## config.mk

```make
export PLATFORM = ihp-sg13g2
export DESIGN_NAME = phy_link_ctrl
export DESIGN_NICKNAME = d
export VERILOG_FILES = /design/src/rtl/phy_link_ctrl.sv
export SDC_FILE = /design/constraint.sdc
export NUM_CORES = 1
export LEC_CHECK = 0
export ABC_AREA = 1
export BUFFER_PORTS_ARGS = -buffer_cell sg13g2_buf_4
export CAP_MARGIN = 40
export CORE_UTILIZATION = 58
export CTS_BUF_LIST = sg13g2_buf_2
export CTS_CLUSTER_SIZE = 5
export DETAILED_ROUTE_END_ITERATION = 8
export PLACE_DENSITY = 0.88
export SKIP_LAST_GASP = 1
export SLEW_MARGIN = 20
export SYNTH_ARGS = -nofsm -noshare
export SYNTH_HDL_FRONTEND = slang
export SYNTH_SLANG_ARGS = --single-unit
```

## constraint.sdc

```tcl
create_clock -name clk_f -period 1.7 [get_ports clk_f]
set_input_delay 0.17 -clock clk_f [delete_from_list [all_inputs] [get_ports clk_f]]
set_output_delay 0.17 -clock clk_f [all_outputs]
set_load 0.05 [all_outputs]
```

## src/rtl/phy_link_ctrl.sv

```systemverilog
// phy_link_ctrl: trains the serial PHY link, gates user traffic onto it and recovers or retrains on sync loss.
module phy_link_ctrl #(
  parameter logic [31:0] COM_WORD      = 32'hBCBCBCBC,
  parameter logic [31:0] IDLE_WORD     = 32'h7C7C7C7C,
  parameter int          TRAIN_MIN     = 16,
  parameter int          SYNC_CONSEC   = 4,
  parameter int          LOSS_LIMIT    = 8,
  parameter int          TRAIN_TIMEOUT = 255
) (
  input  logic        clk_f,
  input  logic        reset,
  input  logic [31:0] usr_data_in,
  input  logic        usr_valid_in,
  output logic        usr_ready_out,
  output logic [31:0] tx_data_out,
  output logic        tx_valid_out,
  input  logic        rx_sync_in,
  output logic        sincronizar_bus,
  output logic        link_up,
  output logic [1:0]  state_out,
  output logic [7:0]  retrain_count,
  output logic        train_timeout
);
  localparam int TCW = $clog2(TRAIN_MIN + 1);
  localparam int SCW = $clog2(SYNC_CONSEC + 1);
  localparam int TMW = $clog2(TRAIN_TIMEOUT + 1);
  localparam int LCW = $clog2(LOSS_LIMIT + 1);
  typedef enum logic [1:0] {S_INIT, S_TRAIN, S_ACTIVE, S_RECOVER} state_t;
  state_t r_state, w_state;
  logic [TCW-1:0] r_train_cnt, w_train_cnt, w_tc_inc;
  logic [SCW-1:0] r_consec, w_consec, w_cs_inc;
  logic [TMW-1:0] r_train_tmr, w_train_tmr, w_tm_inc;
  logic [LCW-1:0] r_loss_cnt, w_loss_cnt, w_loss_inc;
  logic [7:0]     r_retrain, w_retrain;
  logic           r_timeout, w_timeout;
  logic [31:0]    r_tx_data, w_tx_data;
  logic           r_tx_valid, w_tx_valid;
  logic           w_send_usr;
  // saturating candidate values; the FSM decides which ones are committed
  assign w_tc_inc   = (r_train_cnt == TCW'(TRAIN_MIN)) ? r_train_cnt : r_train_cnt + 1'b1;
  assign w_cs_inc   = !rx_sync_in ? '0 : (r_consec == SCW'(SYNC_CONSEC)) ? r_consec : r_consec + 1'b1;
  assign w_tm_inc   = r_train_tmr + 1'b1;
  assign w_loss_inc = r_loss_cnt + 1'b1;
  assign w_send_usr = (r_state == S_ACTIVE) && usr_valid_in;
  always_comb begin
    w_state     = r_state;
    w_train_cnt = r_train_cnt;
    w_consec    = r_consec;
    w_train_tmr = r_train_tmr;
    w_loss_cnt  = r_loss_cnt;
    w_retrain   = r_retrain;
    w_timeout   = 1'b0;
    w_tx_data   = (r_state == S_TRAIN) ? COM_WORD : w_send_usr ? usr_data_in : IDLE_WORD;
    w_tx_valid  = (r_state == S_TRAIN) || w_send_usr;
    case (r_state)
      S_INIT: begin
        w_state     = S_TRAIN;
        w_train_cnt = '0;
        w_consec    = '0;
        w_train_tmr = '0;
        w_loss_cnt  = '0;
      end
      S_TRAIN: begin
        w_train_cnt = '0;
        w_consec    = '0;
        w_train_tmr = '0;
        if (w_tc_inc == TCW'(TRAIN_MIN) && w_cs_inc == SCW'(SYNC_CONSEC)) begin
          w_state = S_ACTIVE;
        end else if (w_tm_inc == TMW'(TRAIN_TIMEOUT)) begin
          w_timeout = 1'b1;
        end else begin
          w_train_cnt = w_tc_inc;
          w_consec    = w_cs_inc;
          w_train_tmr = w_tm_inc;
        end
      end
      S_ACTIVE: begin
        w_state    = rx_sync_in ? S_ACTIVE : S_RECOVER;
        w_loss_cnt = rx_sync_in ? '0 : LCW'(1);
      end
      S_RECOVER: begin
        if (rx_sync_in) begin
          w_state    = S_ACTIVE;
          w_loss_cnt = '0;
        end else if (w_loss_inc == LCW'(LOSS_LIMIT)) begin
          w_state     = S_TRAIN;
          w_loss_cnt  = '0;
          w_train_cnt = '0;
          w_consec    = '0;
          w_train_tmr = '0;
          w_retrain   = (r_retrain == 8'hFF) ? r_retrain : r_retrain + 1'b1;
        end else begin
          w_loss_cnt = w_loss_inc;
        end
      end
      default: w_state = S_INIT;
    endcase
  end
  always_ff @(posedge clk_f) begin
    if (reset) begin
      r_state     <= S_INIT;
      r_train_cnt <= '0;
      r_consec    <= '0;
      r_train_tmr <= '0;
      r_loss_cnt  <= '0;
      r_retrain   <= '0;
      r_timeout   <= 1'b0;
      r_tx_data   <= '0;
      r_tx_valid  <= 1'b0;
    end else begin
      r_state     <= w_state;
      r_train_cnt <= w_train_cnt;
      r_consec    <= w_consec;
      r_train_tmr <= w_train_tmr;
      r_loss_cnt  <= w_loss_cnt;
      r_retrain   <= w_retrain;
      r_timeout   <= w_timeout;
      r_tx_data   <= w_tx_data;
      r_tx_valid  <= w_tx_valid;
    end
  end
  assign usr_ready_out   = r_state == S_ACTIVE;
  assign link_up         = r_state == S_ACTIVE;
  assign sincronizar_bus = r_state == S_TRAIN;
  assign state_out       = r_state;
  assign retrain_count   = r_retrain;
  assign train_timeout   = r_timeout;
  assign tx_data_out     = r_tx_data;
  assign tx_valid_out    = r_tx_valid;
endmodule

```

## ihp-sg13g2_excerpts/config.mk

```make
# Excerpt of ihp-sg13g2/config.mk
# The design's config.mk overrides what is set with ?=.
export DONT_USE_CELLS += \
sg13g2_lgcp_1 \
sg13g2_sighold \
sg13g2_slgcp_1 \
sg13g2_dfrbp_2
export CORE_MARGIN ?= 17.5
export PLACE_DENSITY ?= 0.65
export MIN_ROUTING_LAYER    ?= Metal2
export MAX_ROUTING_LAYER    ?= Metal5
```

## ihp-sg13g2_excerpts/tech.lef

```lef
# Excerpt of ihp-sg13g2/lef/sg13g2_tech.lef
LAYER Metal2
  TYPE ROUTING ;
  DIRECTION VERTICAL ;
  PITCH 0.48 ;
  WIDTH 0.20 ;
END Metal2
LAYER Metal3
  TYPE ROUTING ;
  DIRECTION HORIZONTAL ;
  PITCH 0.42 ;
  WIDTH 0.20 ;
END Metal3
LAYER Metal4
  TYPE ROUTING ;
  DIRECTION VERTICAL ;
  PITCH 0.48 ;
  WIDTH 0.20 ;
END Metal4
LAYER Metal5
  TYPE ROUTING ;
  DIRECTION HORIZONTAL ;
  PITCH 0.42 ;
  WIDTH 0.20 ;
END Metal5
# Excerpt of ihp-sg13g2/lef/sg13g2_stdcell.lef
SITE CoreSite
  CLASS CORE ;
  SIZE 0.48 BY 3.78 ;
END CoreSite
```

## ihp-sg13g2_excerpts/setRC.tcl

```tcl
# Excerpt of ihp-sg13g2/setRC.tcl
# kohm/um and pF/um, for estimates until the routed wires are extracted.
set_layer_rc -layer Metal2 -resistance 2.53519E-03 -capacitance 1.69121E-04
set_layer_rc -layer Metal3 -resistance 1.54329E-03 -capacitance 1.82832E-04
set_layer_rc -layer Metal4 -resistance 6.31424E-04 -capacitance 1.66454E-04
set_layer_rc -layer Metal5 -resistance 6.84051E-04 -capacitance 8.57431E-05
set_wire_rc -signal -resistance 2.07259E-03 -capacitance 1.73072E-04
set_wire_rc -clock -resistance 2.48603E-03 -capacitance 1.44812E-04
```

## ihp-sg13g2_excerpts/cells.lib

```liberty
/* Parts of the Liberty data used for synthesis and timing (excerpt, values as in the source). It
   holds, for a selection of cell families, the type with the most total area after synthesis of the
   first run. It also covers part of the worst setup path after layout of the first run. Some of
   that path's arcs have their delay table, with only the index points near the path's slews and
   loads. Further tables are examples, with their first few index points only. Other cells,
   attributes and tables are omitted. */
/* ihp-sg13g2/lib/sg13g2_stdcell_typ_1p20V_25C.lib */
library (sg13g2_stdcell_typ_1p20V_25C) {
  delay_model : table_lookup;
  capacitive_load_unit (1,pf);
  leakage_power_unit : "1pW";
  time_unit : "1ns";
  voltage_unit : "1V";
  input_threshold_pct_fall : 50;
  input_threshold_pct_rise : 50;
  nom_temperature : 25;
  nom_voltage : 1.2;
  output_threshold_pct_fall : 50;
  output_threshold_pct_rise : 50;
  slew_lower_threshold_pct_fall : 20;
  slew_lower_threshold_pct_rise : 20;
  slew_upper_threshold_pct_fall : 80;
  slew_upper_threshold_pct_rise : 80;
  operating_conditions (sg13g2_stdcell_typ_1p20V_25C) {
    process : 1;
    temperature : 25;
    voltage : 1.2;
  }
  lu_table_template (TIMING_DELAY_7x7ds1) {
    variable_1 : input_net_transition;
    variable_2 : total_output_net_capacitance;
  }
  power_lut_template (passive_POWER_7x1ds1) {
    variable_1 : input_transition_time;
  }
  cell (sg13g2_and2_1) {
    area : 9.072;
    pin (X) {
      direction : "output";
      function : "(A*B)";
      timing () {
        related_pin : "A";
        timing_sense : positive_unate;
        timing_type : combinational;
        cell_rise (TIMING_DELAY_7x7ds1) {
          index_1 ("0.0966, 0.174");
          index_2 ("0.0234, 0.039");
          values ( \
            "0.168245, 0.211872", \
            "0.190195, 0.234048" \
          );
        }
      }
    }
    pin (A) {
      direction : "input";
      capacitance : 0.00254256;
    }
    pin (B) {
      direction : "input";
      capacitance : 0.00253612;
    }
  }
  cell (sg13g2_dfrbpq_1) {
    area : 48.9888;
    cell_leakage_power : 510.516;
    pin (Q) {
      direction : "output";
      function : "IQ";
      timing () {
        related_pin : "CLK";
        timing_sense : non_unate;
        timing_type : rising_edge;
        cell_rise (TIMING_DELAY_7x7ds1) {
          index_1 ("0.0186, 0.0966");
          index_2 ("0.039, 0.0648");
          values ( \
            "0.264872, 0.336742", \
            "0.303134, 0.374646" \
          );
        }
      }
    }
    pin (CLK) {
      direction : "input";
      capacitance : 0.00276968;
      internal_power () {
        rise_power (passive_POWER_7x1ds1) {
          index_1 ("0.0186, 0.0966, 0.174");
          values ( \
            "0.0110468, 0.0106605, 0.0106869" \
          );
        }
      }
    }
    pin (D) {
      direction : "input";
      capacitance : 0.00141962;
    }
    pin (RESET_B) {
      direction : "input";
      capacitance : 0.00508666;
    }
    ff (IQ,IQN) {
      clear : "RESET_B'";
      clocked_on : "CLK";
      next_state : "D";
    }
  }
  cell (sg13g2_inv_1) {
    area : 5.4432;
    cell_leakage_power : 63.0032;
    pin (Y) {
      direction : "output";
      function : "!(A)";
      timing () {
        related_pin : "A";
        timing_sense : negative_unate;
        timing_type : combinational;
        cell_fall (TIMING_DELAY_7x7ds1) {
          index_1 ("0.0966, 0.174");
          index_2 ("0.001, 0.0234");
          values ( \
            "0.0396842, 0.11785", \
            "0.0504068, 0.151895" \
          );
        }
      }
    }
    pin (A) {
      direction : "input";
      capacitance : 0.00286745;
    }
  }
  cell (sg13g2_nand2_1) {
    area : 7.2576;
    cell_leakage_power : 81.2456;
    pin (Y) {
      direction : "output";
      function : "!(A*B)";
      timing () {
        related_pin : "A";
        timing_sense : negative_unate;
        timing_type : combinational;
        cell_fall (TIMING_DELAY_7x7ds1) {
          index_1 ("0.0966, 0.174, 0.3294");
          index_2 ("0.001, 0.0234");
          values ( \
            "0.0529312, 0.165599", \
            "0.0657727, 0.201198", \
            "0.083334, 0.257155" \
          );
        }
      }
    }
    pin (A) {
      direction : "input";
      capacitance : 0.00288593;
    }
    pin (B) {
      direction : "input";
      capacitance : 0.00297812;
    }
  }
  cell (sg13g2_nor2b_1) {
    area : 9.072;
    pin (Y) {
      direction : "output";
      function : "!(A+!B_N)";
      timing () {
        related_pin : "A";
        timing_sense : negative_unate;
        timing_type : combinational;
        cell_rise (TIMING_DELAY_7x7ds1) {
          index_1 ("0.0966, 0.174");
          index_2 ("0.001, 0.0234, 0.039");
          values ( \
            "0.0582541, 0.20336, 0.293643", \
            "0.0706163, 0.236802, 0.328509" \
          );
        }
      }
    }
    pin (A) {
      direction : "input";
      capacitance : 0.00292348;
    }
    pin (B_N) {
      direction : "input";
      capacitance : 0.00226593;
    }
  }
}
```

* Yosys cells after proc, flatten, opt, wreduce, memory -nomap -nowiden *
Index checks and enable logic that the tools add are counted.

cells by class
  add/subtract/negate cells = 5
  multiply operators = 0
  divide/modulo/power cells = 0
  order comparisons = 0
  eq/ne operators = 14
  shift operators = 0
  mux-type cells = 30
  bitwise logic cells = 4
  reductions and logical operators = 12

operators by type and width
  cell                 number
  $mux 32              2
  $mux 8               4
  $mux 5               5
  $pmux 8 s3           1
  $mux 3               6
  $add 8x1->8 const B  2
  $eq 8x8->1 const B   2
  $pmux 5 s3           1
  $pmux 4 s3           1
  $eq 5x5->1 const B   2
  $pmux 3 s3           1
  $mux 4               2
  $pmux 2 s4           1
  $eq 3x3->1 const B   2
  $mux 2               3
  $reduce_bool 3->1    2
  $reduce_or 3->1      2
  $add 5x1->5 const B  1
  $add 4x1->4 const B  1
  $eq 2x2->1 const B   2
  $eq 4x4->1 const B   1
  $ne 2x2->1 const B   2
  $not 1->1            4
  $reduce_and 4->1     1
  other kinds (11)     14

word-level totals
  register bits = 64
  latch bits = 0
  bits in writable memories = 0
  ROM bits = 0
  input port bits = 36
  output and inout bits = 47
  memories kept = 0

* Logic depth before layout (Yosys ltp) *
Gate-level depths: netlist of the first run.

  word-level depth = 7
  depth in mapped cells = 11
  mapped depth without buffers = 11

* Worst setup path before layout of the first run *
OpenSTA, ideal clock, no wires.

  path kind = flip-flop to flip-flop
  start = register r_state[1] (netlist: state_out[1])
  end = register r_tx_data[15] (netlist: tx_data_out[15])
  setup time = 128 ps
  data arrival time = 1,321 ps
  setup slack = 252 ps
  cell stages (with the launch flop) = 7
  path buffers = 1
  cell sequence = dfrbpq_1 > inv_1 > nor2_1 > and2_1 > nand2_1 > buf_2 > o21ai_1

between the ends
  word-level cells in the longest chain between the ends = 4
  elaborated cells between the ends (all ways) = 5

ends and longest elaborated chain
  what                      line  RTL
  start: declaration        29    state_t r_state, w_state;
  start signal: assignment  111   r_state <= w_state;
  $eq 2x2->1                n/a
  via link_up               19    output logic link_up,
  $logic_and 1x1->1         44    assign w_send_usr = (r_state == S_ACTIVE) && usr_valid_in;
  $mux 32 (2 in series)     53    w_tx_data = (r_state == S_TRAIN) ? COM_WORD : w_send_usr ? usr_data_in : IDLE_WORD;
  end signal: assignment    118   r_tx_data <= w_tx_data;
  end: declaration          36    logic [31:0] r_tx_data, w_tx_data;

The timed path passes the listed nets, and every way through them passes these cells.
A chain may end at the register's enable or synchronous reset.

* Worst setup path after layout of the first run *
  start = register r_state[1] (netlist: state_out[1])
  end = register r_tx_data[9] (netlist: tx_data_out[9])

between the ends
  word-level cells in the longest chain between the ends = 4
  elaborated cells between the ends (all ways) = 5

ends and longest elaborated chain
  what                         line
  $eq 2x2->1                   44
  $logic_and 1x1->1            44
  $not 1->1 (no line)          n/a
  $reduce_or 3->1 (no line) *  n/a

Every way passes the cells marked *; elsewhere a longest branch is shown, timed or not.

* Use of the excerpt's cells after synthesis of the first run *
instances and area
  library cell      number  total area (um2)
  dfrbpq_1          64      3,135.3
  inv_1             60      326.6
  nand2_1           45      326.6
  nor2b_1           11      99.8
  and2_1            3       27.2
  other types (19)  149     1,368.0
  total             332     5,283.5

* Worst setup path after layout of the first run, arc by arc *
With extracted wires. A load is pins plus wire; the timer also models wire resistance, so a delay can differ from the table's value at that load.

start of the path
  path kind = flip-flop to flip-flop
  launch clock arrival = 0.3054 ns

arcs
  library cell  pins      transitions   wire delay to the input (ns)  input slew (ns)  load (pF)  cell delay (ns)  output arrival (ns)
  dfrbpq_1      CLK -> Q  rise -> rise  0.0000                        0.0566           0.0390     0.2833           0.5887
  inv_1         A -> Y    rise -> fall  0.0004                        0.1630           0.0065     0.0729           0.6619
  nor2_1        B -> Y    fall -> rise  0.0000                        0.0502           0.0177     0.1471           0.8090
  and2_1        A -> X    rise -> rise  0.0001                        0.1616           0.0280     0.1996           1.0088
  nand2_1       A -> Y    rise -> fall  0.0002                        0.1225           0.0232     0.1760           1.1851
  buf_1         A -> X    fall -> fall  0.0004                        0.1501           0.0382     0.1898           1.3753
  nor2b_1       A -> Y    fall -> rise  0.0005                        0.1242           0.0068     0.1024           1.4782

at the end point
  data arrival time = 1.4782 ns
  data required time = 1.8709 ns
  setup slack = 0.3926 ns

==> results.sh, run 1 <==
export IMPL_fin_util=0.856
export IMPL_fmaxAchievable_mhz=765
export IMPL_crit_end="tx_data_out[9]"
export IMPL_first_pass_iters=4
export IMPL_hold_buffers=6
export IMPL_hpwl_microns=8590
export IMPL_p_leak_nw=136
export IMPL_slowest_stage="dfrbpq_1"
export IMPL_wl_metal2_microns=6840
export IMPL_grt_pass1_wl_microns=16700
export IMPL_fin_hold_ws_ns=0.0338
export IMPL_routed_wl_microns=12000
export IMPL_fin_worst_skew_ns=0.00795
export IMPL_drv_cap=0
export IMPL_critPathBufInv=2
export IMPL_slew_violations=0
export IMPL_vdd_drop_max_v=0.00507
export IMPL_num_antenna_cells=0
export IMPL_run_status="complete, but fails checks"
export IMPL_synth_compound_area_frac=0.0858
export IMPL_cp_arrival_ns=1.48
export IMPL_route_vias_total=2687
export IMPL_synth_xor_area_share=0.0165
export IMPL_postSynthCellCount=332
export IMPL_violations="max-fanout violations"
export IMPL_fin_nets=551
export IMPL_reg2regPathDepth=6
export IMPL_path_delay_family="simple AND/OR/NAND/NOR gates"
export IMPL_rr_startpoint="state_out[1]"
export IMPL_ys_flop_type="dfrbpq_1"
export IMPL_clockBufferDepth=2
export IMPL_numCtsBuffers=17
export IMPL_yosys_mux_area_fraction=0
export IMPL_io_buffers=82
export IMPL_cp_start_kind="register"
export IMPL_hold_viol_final=0
export IMPL_ys_seq_area_frac=0.593
export IMPL_p_per_area_nw_per_um2=431
export IMPL_slew_headroom=0.910
export IMPL_dieArea_sq_um=17000
export IMPL_die_h_microns=130
export IMPL_start_util=0.613
export IMPL_p_total_mw=3.18
export IMPL_antenna_found_initial=0
export IMPL_grtUsageTotal=0.0891
export IMPL_rows=24
export IMPL_wl_metal4_microns=529
export IMPL_timing_rr_end="tx_data_out[9]"
export IMPL_pin_count=83
export IMPL_post_route_drc_count=0
export IMPL_gp_congestion=0.562
export IMPL_criticalPathCategory="reg2reg"
export IMPL_postCtsSetupBuffers=0
export IMPL_ctsRootBufferMaster="buf_2"
export IMPL_clock_latency_ns=0.31
export IMPL_crit_path_start="state_out[1]"
export IMPL_hold_class="in2reg"
export IMPL_post_drt_wl_per_cell_microns=23.4
export IMPL_fin_tns_setup_ns=0
export IMPL_synth_warnings=1
export IMPL_syn_to_final_growth_pct=39.7
export IMPL_period_share=0.769
export IMPL_cts_sinks=64
export IMPL_reg2reg_slack_ns=0.39
export IMPL_synthSimpleGateAreaFrac=0.223
export IMPL_syn_avg_cell_area_sq_um=15.9
export IMPL_max_stage_delay_ns=0.28
export IMPL_ys_ff_latch=64
export IMPL_wl_metal3_microns=4650
export IMPL_coreArea_sq_um=8620
export IMPL_ant_nets=0
export IMPL_fanout_violations=1
export IMPL_synth_comb_area_leader="simple AND/OR/NAND/NOR gates"
export IMPL_worst_setup_path_end_kind="register"
export IMPL_drt_iter0_markers=219
export IMPL_cts_max_level=4
export IMPL_path_cells="inv_1, nor2_1, and2_1, nand2_1, buf_1, nor2b_1"
export IMPL_rsz0062_at_grt="no"
export IMPL_fin_crit_ns=1.31
export IMPL_grt_overflow=0
export IMPL_synth_distinct_cells=24
export IMPL_layout_drive_gt1_share=0.228
export IMPL_grt_max_degree=17
export IMPL_final_cell_mix="buf_4, dfrbpq_1, tiehi"
export IMPL_worst_slew_pin_slew_ns=0.225
export IMPL_setup_violations=0
export IMPL_cts_tree="built"
export IMPL_grt_pass1_vias=2532
export IMPL_layout_commonest_cell="buf_4"
export IMPL_cts_resized_gates=0
export IMPL_vias_per_cell=5.24
export IMPL_cp_depth=6
export IMPL_die_w_microns=130
export IMPL_tapCellCount=0
export IMPL_crit_required_ns=1.87
export IMPL_crit_fanout=8
export IMPL_netlist_area_sq_um=5280
export IMPL_clk_pin_slew_ns=0.06
metal layers:
metal   GRT usage  vias up  share of wire
Metal5          0        -              0
Metal4          0        0          0.044
Metal3      0.125       95           0.39
Metal2      0.248     1210           0.57
Metal1          -     1382              -
cell type report:
cell class	count	area, sq um
fill	302	1240
inverter	62	341
timing repair buffer	110	1570
sequential	64	3140
clock buffer	17	154
multi-input combinational	196	1720
tie	64	464
cells in the mapped netlist (2+ instances only):
| master | count | area share |
|---|---|---|
| buf_4 | 2 | 0.0055 |
| inv_2 | 2 | 0.0027 |
| and2_1 | 3 | 0.0052 |
| nor2_1 | 34 | 0.047 |
| dfrbpq_1 | 64 | 0.59 |
| nor2_2 | 8 | 0.016 |
| nand2_2 | 6 | 0.012 |
| a22oi_1 | 2 | 0.0041 |
| nand4_1 | 5 | 0.010 |
| xor2_1 | 3 | 0.0082 |
| buf_1 | 6 | 0.0082 |
| o21ai_1 | 14 | 0.024 |
| nor2b_1 | 11 | 0.019 |
| a21oi_1 | 32 | 0.055 |
| nand3_1 | 20 | 0.034 |
| nand2b_1 | 3 | 0.0052 |
| nor3_1 | 5 | 0.0086 |
| xnor2_1 | 3 | 0.0082 |
| inv_1 | 60 | 0.062 |
| nand2_1 | 45 | 0.062 |
registers in the layout, indices dropped and copies added (netlist names):
register	flops
retrain_count	8
r_train_tmr	8
r_train_cnt	5
r_consec	3
state_out	2
tx_data_out	32
train_timeout	1
r_loss_cnt	4
tx_valid_out	1
report_power, final:
| part | internal, mW | total [mW] | switching, mW |
|---|---|---|---|
| Sequential | 2.12 | 2.15 | 0.0354 |
| Clock | 0.194 | 0.518 | 0.325 |
| Combinational | 0.188 | 0.509 | 0.321 |
tightest hold or removal path, cell delays in order:
cell	delay [ns]
buf_4	0.06
inv_1	0.03
a21oi_1	0.05
worst min path at each step:
stage | startpoint | endpoint | slack [ns] | depth (start not counted)
floorplan | usr_data_in[0] | tx_data_out[0] | 0.26 | 1
global placement | r_loss_cnt[2] | r_loss_cnt[2] | 0.28 | 2
detailed placement | r_loss_cnt[2] | r_loss_cnt[2] | 0.28 | 2
CTS | usr_data_in[8] | tx_data_out[8] | 0.0004 | 2
global route | usr_data_in[22] | tx_data_out[22] | 0.001 | 3
finish | usr_data_in[22] | tx_data_out[22] | 0.03 | 3
cell families (layout without fill, tap and decap cells):
| group | after synthesis | after routing |
|---|---|---|
| simple gates | 141 | 141 |
| buf+inv | 71 | 189 |
| flops | 64 | 64 |
| compound gates | 49 | 49 |
| xor+xnor | 6 | 6 |
| other cells | 1 | 64 |
through the flow:
| stage | cell area [sq um] | cells | worst slack [ns] |
|---|---|---|---|
| 3_3_place_gp | 6910 | 477 | 0.553 |
| 3_5_place_dp | 6910 | 477 | 0.429 |
| 2_1_floorplan | 5740 | 395 | 0.252 |
| 5_1_grt | 7380 | 513 | 0.275 |
| 4_1_cts | 7170 | 500 | 0.391 |
| 6_report | 7380 | 513 | 0.393 |
No activity file was read; power rests on OpenSTA's default activity.
==> run 2, diff against run 1 <==
Settings changed: CORE_UTILIZATION 58 to 49, PLACE_DENSITY 0.88 to 0.79.
Clock period 1.7 ns to 1.2 ns, I/O delays scaled along.
==> results.sh, run 2 (synthesis gave the netlist of run 1 again) <==
export IMPL_run_status="complete, but fails checks"
export IMPL_violations="max-fanout violations"
export IMPL_start_util=0.502
export IMPL_syn_to_final_growth_pct=51.3
export IMPL_gp_congestion=0.523
export IMPL_slew_headroom=0.924
export IMPL_cts_tree="built"
export IMPL_hpwl_microns=8200
export IMPL_critPathBufInv=1
export IMPL_vdd_drop_max_v=0.00511
export IMPL_cts_max_level=4
export IMPL_grt_pass1_wl_microns=17900
export IMPL_final_cell_mix="buf_4, tiehi, inv_1"
export IMPL_switching_share=0.213
export IMPL_p_leak_nw=221
export IMPL_fin_worst_skew_ns=0.0223
export IMPL_crit_top_cell="nor2_2"
export IMPL_p_clk_frac=0.210
export IMPL_post_drt_wl_per_cell_microns=20.7
export IMPL_cts_sinks=64
export IMPL_sequentialPowerShare=0.626
export IMPL_place_area_sq_um=6980
export IMPL_ctsRootBufferMaster="buf_2"
export IMPL_tapCellCount=0
export IMPL_clockBufferDepth=2
export IMPL_worst_slew_pin_slew_ns=0.191
export IMPL_finalInstanceArea_sq_um=7990
export IMPL_drv_cap=0
export IMPL_pin_count=83
export IMPL_period_share=0.955
export IMPL_numCtsBuffers=17
export IMPL_drt_iter0_markers=184
export IMPL_intPower_mw=3.83
export IMPL_layout_drive_gt1_share=0.270
export IMPL_grtUsageTotal=0.0852
export IMPL_vias_per_cell=4.90
export IMPL_route_vias_total=2776
export IMPL_p_per_area_nw_per_um2=609
export IMPL_num_antenna_cells=0
export IMPL_path_cells="nand2_2, nor2_2, nand4_1, nand2_1, nor2_2, nor2_2, a21oi_2, buf_8, nor2_1"
export IMPL_cp_arrival_ns=1.34
export IMPL_fanout_violations=1
export IMPL_hold_viol_final=0
export IMPL_crit_required_ns=1.40
export IMPL_power_switching_mw=1.04
export IMPL_clock_latency_ns=0.34
export IMPL_fmaxAchievable_mhz=873
export IMPL_max_stage_delay_ns=0.21
export IMPL_ant_nets=0
export IMPL_post_route_drc_count=0
export IMPL_first_pass_iters=4
export IMPL_layout_commonest_cell="buf_4"
export IMPL_antenna_found_initial=0
export IMPL_hold_class="in2reg"
export IMPL_setup_violations=0
export IMPL_clk_pin_slew_ns=0.08
export IMPL_dieArea_sq_um=19300
export IMPL_io_buffers=82
export IMPL_fin_util=0.759
export IMPL_fin_tns_setup_ns=0
export IMPL_grt_pass1_vias=2689
export IMPL_routed_wl_microns=11700
export IMPL_die_w_microns=139
export IMPL_final_cells=566
export IMPL_fin_nets=590
export IMPL_largest_reg_flops=32
export IMPL_rsz0062_at_grt="yes"
export IMPL_worst_setup_path_end_kind="register"
export IMPL_p_comb_frac=0.164
export IMPL_fin_crit_ns=1.15
export IMPL_crit_fanout=8
export IMPL_cp_start_kind="register"
export IMPL_grt_max_degree=17
export IMPL_dp_slack_ns=0.0310
export IMPL_criticalPathCategory="reg2reg"
export IMPL_slew_violations=0
export IMPL_die_h_microns=139
export IMPL_grt_overflow=0
export IMPL_rows=27
export IMPL_slowest_stage="dfrbpq_1"
export IMPL_path_delay_family="simple AND/OR/NAND/NOR gates"
export IMPL_fin_ws_ns=0.0546
export IMPL_placed_cells=484
export IMPL_coreArea_sq_um=10500
==> run 2: per-layer routing <==
metal	wire length, microns	up-vias	global-route usage
Metal5	18	-	0
Metal4	419	2	0
Metal3	4580	87	0.119
Metal2	6720	1218	0.237
Metal1	-	1469	-
==> run 2: stage by stage <==
stage / total power, mW / hold WS, ns
after floorplan: 3.49 / 0.210
after global placement: 3.75 / 0.273
after detailed placement: 3.77 / 0.275
after CTS: 4.82 / 0.0142
after global routing: 5.05 / 0.0132
final: 4.87 / 0.0569
==> run 2: tightest hold or removal path: stages <==
cell and delay (ns):
buf_4 0.08, nor2_2 0.05, nand2_1 0.06, o21ai_1 0.05
==> run 2: power by group through the flow <==
| stage | clock network (mW) | registers, mW | logic [mW] |
|---|---|---|---|
| floorplan | 0 | 3.24 | 0.245 |
| global placement | 0 | 3.09 | 0.667 |
| detailed placement | 0 | 3.09 | 0.673 |
| CTS | 1.03 | 3.04 | 0.743 |
| finish | 1.02 | 3.04 | 0.799 |
| global route | 1.14 | 3.05 | 0.859 |
==> run 2: area by class of cell <==
| class | count | area [sq um] |
|---|---|---|
| clock buffer | 31 | 281 |
| tie | 64 | 464 |
| multi-input combinational | 196 | 1750 |
| timing repair buffer | 149 | 2000 |
| sequential | 64 | 3150 |
| inverter | 62 | 345 |
| fill | 443 | 2540 |
==> run 2: path summary, 6_finish.rpt <==
kind | start | end | slack, ns | cells after the start
worst max-delay path | r_train_tmr[1] | r_consec[2] | 0.05 | 9
worst min-delay path | reset | r_consec[1] | 0.06 | 4
worst max register to register | r_train_tmr[1] | r_consec[2] | 0.05 | 9
worst min register to register | r_loss_cnt[2] | r_loss_cnt[2] | 0.31 | 2
==> run 2: what timing repair did <==
action                                  CTS  global route
hold buffers                             32             1
resized for setup                         0            16
endpoints found under the setup margin    0            23
setup buffers                             0            18
endpoints found under the hold margin    32             1
